File: src/rtl/dyt_rf_pkg.sv
// Shared register-file constants and the writeback arbiter priority state.
// Decode, the register file and the writeback path all import this package.
package dyt_rf_pkg;

    localparam int ADDR_WIDTH = 4;
    localparam int DATA_WIDTH = 32;
    localparam int NUM_WORDS  = 2 ** ADDR_WIDTH;

    typedef enum logic {
        PRI_LSU = 1'b0,
        PRI_ALU = 1'b1
    } arb_state_t;

    function automatic arb_state_t flip_pri(input arb_state_t s);
        return (s == PRI_LSU) ? PRI_ALU : PRI_LSU;
    endfunction

endpackage

File: src/rtl/dyt_rr_arbiter2.sv
// Two-requester round-robin arbiter (ALU vs LSU) holding the priority flop.
// Grants are combinational from the requests and the current priority.
//
//   state   | meaning
//   PRI_LSU | on contention the LSU wins, then priority moves to the ALU
//   PRI_ALU | on contention the ALU wins, then priority moves to the LSU
module dyt_rr_arbiter2
    import dyt_rf_pkg::*;
(
    input  logic       clk,
    input  logic       rst,
    input  logic       i_req_alu,
    input  logic       i_req_lsu,
    output logic       o_gnt_alu,
    output logic       o_gnt_lsu,
    output arb_state_t o_state
);

    arb_state_t r_state;
    logic       w_both;

    assign w_both = i_req_alu & i_req_lsu;

    // Nothing is granted while reset is asserted, so no handshake can complete.
    always_comb begin
        o_gnt_lsu = ~rst & i_req_lsu & (~i_req_alu | (r_state == PRI_LSU));
        o_gnt_alu = ~rst & i_req_alu & (~i_req_lsu | (r_state == PRI_ALU));
    end

    always_ff @(posedge clk) begin
        if (rst) begin
            r_state <= PRI_LSU;
        end else if (w_both) begin
            r_state <= flip_pri(r_state);
        end
    end

    assign o_state = r_state;

endmodule

File: src/rtl/dyt_writeback_arbiter.sv
// Writeback arbiter: picks ALU or LSU result, registers it for one cycle and
// drives the register file write port; tracks outstanding destinations in busy_vec.
module dyt_writeback_arbiter
    import dyt_rf_pkg::*;
(
    input  logic                  clk,
    input  logic                  rst,
    input  logic                  alu_valid,
    output logic                  alu_ready,
    input  logic [ADDR_WIDTH-1:0] alu_rd,
    input  logic [DATA_WIDTH-1:0] alu_data,
    input  logic                  lsu_valid,
    output logic                  lsu_ready,
    input  logic [ADDR_WIDTH-1:0] lsu_rd,
    input  logic [DATA_WIDTH-1:0] lsu_data,
    input  logic                  issue_en,
    input  logic [ADDR_WIDTH-1:0] issue_rd,
    output logic [NUM_WORDS-1:0]  busy_vec,
    output logic                  w_en,
    output logic [ADDR_WIDTH-1:0] w_addr,
    output logic [DATA_WIDTH-1:0] w_data
);

    localparam logic [NUM_WORDS-1:0] ONE_HOT0 = {{(NUM_WORDS-1){1'b0}}, 1'b1};

    logic                  w_gnt_alu;
    logic                  w_gnt_lsu;
    arb_state_t            w_state;
    logic [ADDR_WIDTH-1:0] w_sel_rd;
    logic [DATA_WIDTH-1:0] w_sel_data;
    logic                  w_commit;
    logic [NUM_WORDS-1:0]  w_busy_set;
    logic [NUM_WORDS-1:0]  w_busy_clr;
    logic [NUM_WORDS-1:0]  w_busy_nxt;

    logic                  r_w_en;
    logic [ADDR_WIDTH-1:0] r_w_addr;
    logic [DATA_WIDTH-1:0] r_w_data;
    logic [NUM_WORDS-1:0]  r_busy;

    dyt_rr_arbiter2 u_arb (
        .clk       (clk),
        .rst       (rst),
        .i_req_alu (alu_valid),
        .i_req_lsu (lsu_valid),
        .o_gnt_alu (w_gnt_alu),
        .o_gnt_lsu (w_gnt_lsu),
        .o_state   (w_state)
    );

    assign alu_ready = w_gnt_alu;
    assign lsu_ready = w_gnt_lsu;

    always_comb begin
        w_sel_rd   = w_gnt_alu ? alu_rd   : lsu_rd;
        w_sel_data = w_gnt_alu ? alu_data : lsu_data;
        // x0 results complete the handshake but never reach the register file.
        w_commit   = (w_gnt_alu | w_gnt_lsu) && (w_sel_rd != '0);
    end

    always_ff @(posedge clk) begin
        if (rst) begin
            r_w_en   <= 1'b0;
            r_w_addr <= '0;
            r_w_data <= '0;
        end else begin
            r_w_en <= w_commit;
            if (w_commit) begin
                r_w_addr <= w_sel_rd;
                r_w_data <= w_sel_data;
            end
        end
    end

    // A set in the same cycle as a clear means a newer writer is already in flight.
    always_comb begin
        w_busy_set = (issue_en && (issue_rd != '0)) ? (ONE_HOT0 << issue_rd) : '0;
        w_busy_clr = r_w_en ? (ONE_HOT0 << r_w_addr) : '0;
        w_busy_nxt = ((r_busy & ~w_busy_clr) | w_busy_set) & ~ONE_HOT0;
    end

    always_ff @(posedge clk) begin
        if (rst) begin
            r_busy <= '0;
        end else begin
            r_busy <= w_busy_nxt;
        end
    end

    assign busy_vec = r_busy;
    assign w_en     = r_w_en;
    assign w_addr   = r_w_addr;
    assign w_data   = r_w_data;

endmodule

File: config.mk
export PLATFORM = ihp-sg13g2
export DESIGN_NAME = dyt_writeback_arbiter
export DESIGN_NICKNAME = d
export VERILOG_FILES = /design/src/rtl/dyt_rf_pkg.sv /design/src/rtl/dyt_rr_arbiter2.sv /design/src/rtl/dyt_writeback_arbiter.sv
export SDC_FILE = /design/constraint.sdc
export NUM_CORES = 1
export LEC_CHECK = 0
export BUFFER_PORTS_ARGS = -buffer_cell sg13g2_buf_1
export CAP_MARGIN = 0
export CELL_PAD_IN_SITES_DETAIL_PLACEMENT = 1
export CELL_PAD_IN_SITES_GLOBAL_PLACEMENT = 1
export CORE_AREA = 20 20 116 166
export DETAILED_ROUTE_END_ITERATION = 6
export DIE_AREA = 0 0 136 186
export GPL_ROUTABILITY_DRIVEN = 0
export PLACE_DENSITY = 0.8
export RECOVER_POWER = 100
export SYNTH_ARGS = -nofsm -noshare
export SYNTH_HDL_FRONTEND = slang
export SYNTH_SLANG_ARGS = --single-unit
export TNS_END_PERCENT = 20
File: constraint.sdc
create_clock -name clk -period 1.39 [get_ports clk]
set_input_delay 0.278 -clock clk [delete_from_list [all_inputs] [get_ports clk]]
set_output_delay 0.278 -clock clk [all_outputs]
set_load 0.02 [all_outputs]
==> results of run 1 <==
==> synthesized netlist by cell type <==
cell	n
tiehi	1
inv_1	4
nand2_1	15
and3_1	2
nor3_1	1
xor2_1	1
o21ai_1	21
nand3_1	10
a21oi_1	20
nand2b_1	4
tielo	1
mux2_1	64
a21o_1	4
nand3b_1	2
nor2_2	1
dfrbpq_1	53
nor2b_1	40
buf_4	1
buf_8	7
nand2b_2	1
or2_1	1
nor2b_2	1
nor4_1	3
nor2_1	2
buf_1	6
==> critical path, stage by stage <==
cell     delay [ns]
buf_1          0.11
nor2b_2        0.14
buf_1          0.14
nor2_2         0.08
buf_8          0.10
buf_8          0.09
buf_1          0.11
==> sequential cells by signal (all words and copies together), names as in the netlist <==
name           cells
w_data            32
busy_vec          15
w_addr             4
u_arb.o_state      1
w_en               1
==> metrics by stage <==
step,setup slack [ns],hold slack [ns],util (%)
final,0.0619,0.308,50.9
after floorplan,0.198,0.337,-
after detailed placement,-0.0725,0.302,49.4
after global routing,0.00686,0.333,50.9
after global placement,0.00201,0.294,49.4
after CTS,0.0543,0.312,51.1
==> routing by layer <==
| layer | GRT usage, % | vias to the layer above | routed length [µm] | share of wire, % |
|---|---|---|---|---|
| Metal5 | 0 | - | 0 | 0 |
| Metal4 | 0 | 0 | 63 | 0.48 |
| Metal3 | 10.5 | 14 | 5460 | 42 |
| Metal2 | 18.7 | 1085 | 7590 | 58 |
| Metal1 | - | 1334 | - | - |
==> path summary, 6_finish.rpt <==
check                                    from          end  slack [ns]
worst max-delay path                lsu_valid    alu_ready        0.06
worst max register to register  u_arb.o_state   w_data[11]        0.16
worst min register to register    busy_vec[7]  busy_vec[7]        0.31
worst min-delay path              busy_vec[7]  busy_vec[7]        0.31
==> cell families (layout without fill, tap and decap cells) <==
family          after synthesis  count (layout)
mux                          64              64
flops                        53              53
other cells                   2              54
compound gates               45              45
buf+inv                      18             176
xor+xnor                      1               1
simple gates                 83              83
==> where the power goes <==
group / switching (W) / internal [W]
registers: 0.0000427 / 0.00221
logic: 0.000274 / 0.000261
clock network: 0.000379 / 0.000483
==> layout make-up <==
| cell class | instances | share of cell area [%] |
|---|---|---|
| Sequential cell | 53 | 38.2 |
| Multi-Input combinational cell | 193 | 34.6 |
| Timing Repair Buffer | 160 | 17.8 |
| Tie cell | 54 | 5.76 |
| Clock buffer | 9 | 3.12 |
| Inverter | 4 | 0.320 |
| Clock inverter | 3 | 0.240 |
==> results.sh, run 1 <==
export IMPL_outcome="completed"
export IMPL_root_buffer="buf_8"
export IMPL_min_path_type="reg2reg"
export IMPL_min_path_cells=2
export IMPL_final_nets=556
export IMPL_cts_tree="done"
export IMPL_drive_gt1_share_pct=4.41
export IMPL_final_antenna_net_count=0
export IMPL_final_common_cell="buf_1"
export IMPL_grt_overflow_total=0
export IMPL_vias=2433
export IMPL_fp_dieW_um=136
export IMPL_end_kind="output port"
export IMPL_antenna_cells=0
export IMPL_ys_top_cells_by_area="dfrbpq_1 (50%), mux2_1 (22%), nor2b_1 (7.0%)"
export IMPL_cts_hold_buf=0
export IMPL_grt_max_degree=9
export IMPL_ys_seq_area_share_pct=49.9
export IMPL_antenna_found_initial=0
export IMPL_track_usage_pct=7.07
export IMPL_multi_input_area_um2=2350
export IMPL_io_buffers=134
export IMPL_final_cells=476
export IMPL_netlist_area_um2=5210
export IMPL_reg2reg_depth=5
export IMPL_regArea_um2=2600
export IMPL_cts_resized=0
export IMPL_relSlewSlack_pct=85.3
export IMPL_ys_ff_latch=53
export IMPL_cts_setup_buffers=0
export IMPL_n_tap_cell=0
export IMPL_start_util_pct=39.0
export IMPL_drv_fanout=0
export IMPL_synth_simple_area_share_pct=14.5
export IMPL_design_power_total_w=0.00365
export IMPL_rsz0062_at_grt="no"
export IMPL_p_leak_nw=396
export IMPL_drc_errors=0
export IMPL_die_area_um2=25300
export IMPL_hpwlAfterDp_um=11300
export IMPL_synth_compound_area_share_pct=8.12
export IMPL_yosysUniqueCellTypes=25
export IMPL_clock_skew_ns=0.00363
export IMPL_ir_worst_vdd_mv=4.88
export IMPL_routed_wl_um=13100
export IMPL_fin_crit_sh_pct=95.5
export IMPL_clockBufferDepth=2
export IMPL_synthMuxAreaShare_pct=22.3
export IMPL_fillers=934
export IMPL_die_h_um=186
export IMPL_finalHoldViolCount=0
export IMPL_finalMaxSlewViolations=0
export IMPL_drtIter0Drc=165
export IMPL_synth_xor_area_share_pct=0.279
export IMPL_synth_top_area_share_pct=49.9
export IMPL_ioPinCount=136
export IMPL_grt_pass1_wl_um=18900
export IMPL_cp_arrival_ns=1.05
export IMPL_power_density_nw_per_um2=536
export IMPL_path_clk_slew_ns=0.03
export IMPL_syn_avg_cell_area_um2=19.6
export IMPL_finalSetupViolations=0
export IMPL_synth_cells=266
export IMPL_clock_sinks=53
export IMPL_drt_first_pass_iters=4
export IMPL_fmax_ghz=0.753
export IMPL_cp_data_required_time_ns=1.11
export IMPL_rows=37
export IMPL_synth_top_area_cell="dfrbpq_1"
export IMPL_core_area_um2=13400
export IMPL_final_cell_mix="buf_1 (151), mux2_1 (64), dfrbpq_1 (53), tiehi (53), nor2b_1 (40)"
export IMPL_dp_cells=464
export IMPL_clock_latency_ns=0.18
export IMPL_postPlaceCellArea_um2=6600
export IMPL_cp_start_kind="input pin"
export IMPL_htree_levels=3
export IMPL_post_route_min_period_ns=1.33
export IMPL_crit_type="in2out"
export IMPL_final_setup_tns_ns=0
export IMPL_maxCapViolCount=0
export IMPL_cts_buffers=9
export IMPL_detail_route_vias_per_cell=5.11
export IMPL_grt_pass1_vias=2608
export IMPL_wl_per_cell_um=27.5
export IMPL_path_max_fanout=8
export IMPL_tightest_slew_ns=0.368
export IMPL_syn2layout_area_growth_pct=30.6
export IMPL_synth_comb_area_leader="multiplexers"
export IMPL_ys_warn_count=1
export IMPL_final_area_um2=6800
Note: power is estimated with default switching activity, not from simulation.
==> inputs of run 2 (changes only) <==
--- a/config.mk
+++ b/config.mk
@@ -14,5 +14,5 @@
 export DIE_AREA = 0 0 136 186
 export GPL_ROUTABILITY_DRIVEN = 0
-export PLACE_DENSITY = 0.8
+export PLACE_DENSITY_LB_ADDON = 0.1
 export RECOVER_POWER = 100
 export SYNTH_ARGS = -nofsm -noshare
==> constraint.sdc (replaced) <==
create_clock -name clk -period 1.39 [get_ports clk]
set_input_delay 0.139 -clock clk [delete_from_list [all_inputs] [get_ports clk]]
set_output_delay 0.139 -clock clk [all_outputs]
set_load 0.02 [all_outputs]
==> run 2 against run 1 <==
Compared with the run above: via count down 5.4%; worst setup slack better by 0.12 ns; first-iteration DRC count down 38%; maximum frequency up 9.6%; largest power group unchanged.
==> results.sh, run 2 (synthesis gave the netlist of run 1 again) <==
export IMPL_outcome="completed"
export IMPL_metal4_length_um=30
export IMPL_core_area_um2=13400
export IMPL_finalMaxSlewViolations=0
export IMPL_grt_overflow_total=0
export IMPL_cts_setup_buffers=0
export IMPL_finalHoldViolCount=0
export IMPL_grt_pass1_wl_um=18700
export IMPL_ir_worst_vdd_mv=4.72
export IMPL_crit_top_cell="buf_2"
export IMPL_drtIter0Drc=102
export IMPL_min_path_type="in2reg"
export IMPL_path_clk_slew_ns=0.03
export IMPL_fmax_ghz=0.825
export IMPL_power_density_nw_per_um2=536
export IMPL_crit_type="reg2reg"
export IMPL_clockBufferDepth=2
export IMPL_drive_gt1_share_pct=3.80
export IMPL_cts_hold_buf=0
export IMPL_track_usage_pct=6.98
export IMPL_drt_first_pass_iters=4
export IMPL_cp_arrival_ns=1.27
export IMPL_root_buffer="buf_8"
export IMPL_final_common_cell="buf_1"
export IMPL_drc_errors=0
export IMPL_wl_metal2_um=7230
export IMPL_final_cells=474
export IMPL_n_tap_cell=0
export IMPL_relSlewSlack_pct=86.3
export IMPL_wl_per_cell_um=26.8
export IMPL_grt_pass1_vias=2582
export IMPL_cp_depth=6
export IMPL_antenna_cells=0
export IMPL_largest_reg_flops=32
export IMPL_final_setup_tns_ns=0
export IMPL_syn2layout_area_growth_pct=29.9
export IMPL_fp_dieW_um=136
export IMPL_tightest_slew_ns=0.343
export IMPL_dp_cells=462
export IMPL_cts_tree="done"
export IMPL_crit_family="simple AND/OR/NAND/NOR gates"
export IMPL_grt_max_degree=9
export IMPL_rows=37
export IMPL_reg2reg_depth=6
export IMPL_htree_levels=3
export IMPL_final_cell_mix="buf_1 (152), mux2_1 (64), dfrbpq_1 (53), tiehi (53), nor2b_1 (40)"
export IMPL_ioPinCount=136
export IMPL_cts_buffers=9
export IMPL_end_kind="flop"
export IMPL_crit_path_max_incr_delay_ns=0.21
export IMPL_post_route_min_period_ns=1.21
export IMPL_io_buffers=134
export IMPL_wl_metal3_um=5440
export IMPL_clock_sinks=53
export IMPL_crit_slowest_cell="dfrbpq_1"
export IMPL_maxCapViolCount=0
export IMPL_detail_route_vias_per_cell=4.85
export IMPL_cp_start_kind="flop"
export IMPL_final_antenna_net_count=0
export IMPL_clock_latency_ns=0.18
export IMPL_final_nets=554
export IMPL_drv_fanout=0
export IMPL_fin_crit_sh_pct=87.2
export IMPL_cts_resized=0
export IMPL_rsz0062_at_grt="no"
export IMPL_crit_chain="nand2b_1, nand3_1, nand3b_1, buf_2, buf_2, mux2_1"
export IMPL_die_h_um=186
export IMPL_cp_data_required_time_ns=1.45
export IMPL_p_leak_nw=398
export IMPL_routed_wl_um=12700
export IMPL_path_max_fanout=8
export IMPL_antenna_found_initial=0
export IMPL_die_area_um2=25300
export IMPL_start_util_pct=39.0
export IMPL_finalSetupViolations=0
export IMPL_clock_skew_ns=0.00473
export IMPL_hpwlAfterDp_um=10900
export IMPL_worst_path_buf_inv=2
export IMPL_vias=2301
export IMPL_min_path_cells=2
run 2: cell count changes in the layout (fill, tap and decap cells not counted), sizes merged:
| cell | change |
|---|---|
| buf | -2 |
run 2: layout make-up:
class                           count  area [µm²]
Fill cell                         957        6600
Sequential cell                    53        2600
Multi-Input combinational cell    193        2350
Timing Repair Buffer              158        1170
Tie cell                           54         392
Clock buffer                        9         212
Inverter                            4        21.8
Clock inverter                      3        16.3
run 2: final timing paths:
check,to,start,slack [ns]
hold reg to reg,busy_vec[9],busy_vec[9],0.31
setup / recovery,w_data[12],u_arb.o_state,0.18
hold / removal,busy_vec[14],rst,0.18
setup reg to reg,w_data[12],u_arb.o_state,0.18
run 2: stage by stage:
step	worst slack (ns)	instance area [µm²]	total power, W	hold slack [ns]	util, %
floorplan	0.337	5580	0.00262	0.248	-
global placement	0.131	6540	0.00278	0.295	48.9
detailed placement	0.0585	6540	0.00279	0.301	48.9
CTS	0.170	6760	0.00367	0.178	50.6
global route	0.0775	6760	0.00376	0.199	50.6
finish	0.178	6760	0.00362	0.176	50.6
run 2: per-layer routing:
metal	GRT usage (%)	up-vias	part of all wire, %
Metal3	10.8	10	43
Metal1	-	1325	-
Metal2	17.9	966	57
Metal5	0	-	0
Metal4	0	0	0.24
run 2: worst reg2reg max path: stages (launching register included):
cell,delay [ns]
dfrbpq_1,0.21
nand2b_1,0.17
nand3_1,0.08
nand3b_1,0.14
buf_2,0.17
buf_2,0.17
mux2_1,0.16
run 2: power by group:
part / switching (W) / internal [W]
combinational: 0.000265 / 0.000256
sequential: 0.0000410 / 0.00221
clock: 0.000375 / 0.000483
==> inputs of run 3 (changes only) <==
Settings changed: CORE_AREA 20 20 116 166 to 18 18 114 164, DIE_AREA 0 0 136 186 to 0 0 132 182.
==> run 3 against run 2 <==
Compared with the run above: final cell count stayed put; utilization is 1.2 points lower; register-to-register slack got worse by 0.02 ns; die area decreased by 5.0%; total power is 0.24% higher; critical endpoint is now w_data[30].
==> results.sh, run 3 (synthesis gave the netlist of run 1 again) <==
export IMPL_crit_path_start="u_arb.o_state"
export IMPL_reg2reg_from="u_arb.o_state"
export IMPL_min_path_type="in2reg"
export IMPL_grt_pass1_wl_um=18800
export IMPL_final_area_um2=6780
export IMPL_fin_crit_sh_pct=88.3
export IMPL_power_density_nw_per_um2=536
export IMPL_detail_route_vias_per_cell=4.99
export IMPL_drt_first_pass_iters=4
export IMPL_grt_pass1_vias=2641
export IMPL_final_setup_tns_ns=0
export IMPL_path_clk_slew_ns=0.03
export IMPL_crit_path_max_incr_delay_ns=0.22
export IMPL_grt_overflow_total=0
export IMPL_clockBufferDepth=2
export IMPL_cp_arrival_ns=1.29
export IMPL_final_antenna_net_count=0
export IMPL_reg2reg_depth=6
export IMPL_cp_depth=6
export IMPL_rsz0062_at_grt="no"
export IMPL_worstSetupEndpoint="w_data[30]"
export IMPL_cts_setup_buffers=0
export IMPL_outcome="completed"
export IMPL_ioPinCount=136
export IMPL_antenna_cells=0
export IMPL_end_kind="flop"
export IMPL_worst_path_buf_inv=2
export IMPL_core_area_um2=13700
export IMPL_final_cell_mix="buf_1 (152), mux2_1 (64), dfrbpq_1 (53), tiehi (53), nor2b_1 (40)"
export IMPL_final_nets=554
export IMPL_dp_cells=462
export IMPL_final_cells=474
export IMPL_cp_data_required_time_ns=1.45
export IMPL_cp_start_kind="flop"
export IMPL_crit_type="reg2reg"
export IMPL_path_max_fanout=6
export IMPL_cts_buffers=9
export IMPL_final_common_cell="buf_1"
export IMPL_finalMaxSlewViolations=0
export IMPL_drtIter0Drc=86
export IMPL_p_leak_nw=420
export IMPL_die_h_um=182
export IMPL_crit_top_cell="buf_1"
export IMPL_drv_fanout=0
export IMPL_clock_sinks=53
export IMPL_finalHoldViolCount=0
export IMPL_crit_slowest_cell="dfrbpq_1"
export IMPL_drc_errors=0
export IMPL_postLayoutCoreUtil_pct=49.4
export IMPL_vias=2367
export IMPL_die_area_um2=24000
export IMPL_ir_worst_vdd_mv=3.32
export IMPL_cts_tree="done"
export IMPL_track_usage_pct=7.25
export IMPL_r2r_slack_ns=0.16
export IMPL_tightest_slew_ns=0.291
export IMPL_n_tap_cell=0
export IMPL_clock_skew_ns=0.00329
export IMPL_cts_resized=0
export IMPL_maxCapViolCount=0
export IMPL_relSlewSlack_pct=88.4
export IMPL_routed_wl_um=12400
export IMPL_crit_chain="nand2b_1, nand3_1, nand3b_1, buf_1, buf_1, mux2_1"
export IMPL_finalSetupViolations=0
export IMPL_root_buffer="buf_8"
export IMPL_cts_hold_buf=0
export IMPL_post_route_min_period_ns=1.23
export IMPL_fmax_ghz=0.815
export IMPL_design_power_total_w=0.00363
export IMPL_start_util_pct=38.0
export IMPL_clock_latency_ns=0.18
export IMPL_fp_dieW_um=132
export IMPL_hpwlAfterDp_um=10600
export IMPL_htree_levels=3
export IMPL_grt_max_degree=9
export IMPL_antenna_found_initial=0
export IMPL_wl_per_cell_um=26.1
export IMPL_crit_family="buffers and inverters"
export IMPL_r2r_end="w_data[30]"
export IMPL_syn2layout_area_growth_pct=30.2
export IMPL_rows=38
export IMPL_io_buffers=134
export IMPL_postPlaceCellArea_um2=6560
export IMPL_largest_reg_flops=32
export IMPL_drive_gt1_share_pct=3.80
[run 3: changes by cell type in the layout (fill, tap and decap cells not counted)]
cell   before  now
buf_4       0    1
buf_2       5    3
buf_8      10   11
[run 3: area by class of cell]
| cell class | instances | area (µm²) |
|---|---|---|
| clock inverter | 3 | 16.3 |
| clock buffer | 9 | 212 |
| timing repair buffer | 158 | 1190 |
| inverter | 4 | 21.8 |
| multi-input combinational | 193 | 2350 |
| tie | 54 | 392 |
| sequential | 53 | 2600 |
| fill | 977 | 6940 |
[run 3: through the flow]
| stage | hold WS, ns | worst slack (ns) |
|---|---|---|
| after floorplan | 0.248 | 0.337 |
| after global placement | 0.296 | 0.150 |
| after detailed placement | 0.298 | 0.0836 |
| after CTS | 0.219 | 0.175 |
| after global routing | 0.220 | 0.0598 |
| final | 0.230 | 0.163 |
[run 3: routing by layer]
metal,wire (µm),GRT usage (%)
Metal5,0,0
Metal3,5240,10.8
Metal4,100,0
Metal2,7050,19.3
[run 3: worst reg2reg max path, stage delays in order, from the launching register on]
cell	delay, ns
dfrbpq_1	0.22
nand2b_1	0.15
nand3_1	0.10
nand3b_1	0.07
buf_1	0.17
buf_1	0.20
mux2_1	0.19
[run 3: report_power, final]
| part | switching (W) | total, W | internal [W] |
|---|---|---|---|
| Combinational | 0.000264 | 0.000523 | 0.000258 |
| Sequential | 0.0000405 | 0.00225 | 0.00221 |
| Clock | 0.000381 | 0.000865 | 0.000483 |
| Total | 0.000686 | 0.00363 | 0.00295 |
[run 3: how the worst min path moves through the flow]
stage	from	end	slack, ns	cells after the start
global placement	busy_vec[8]	busy_vec[8]	0.30	2
global route	alu_data[26]	w_data[26]	0.22	3
finish	alu_rd[0]	w_addr[0]	0.23	4
floorplan	issue_rd[1]	busy_vec[11]	0.25	2
detailed placement	busy_vec[13]	busy_vec[13]	0.30	2
CTS	issue_rd[1]	busy_vec[15]	0.22	3
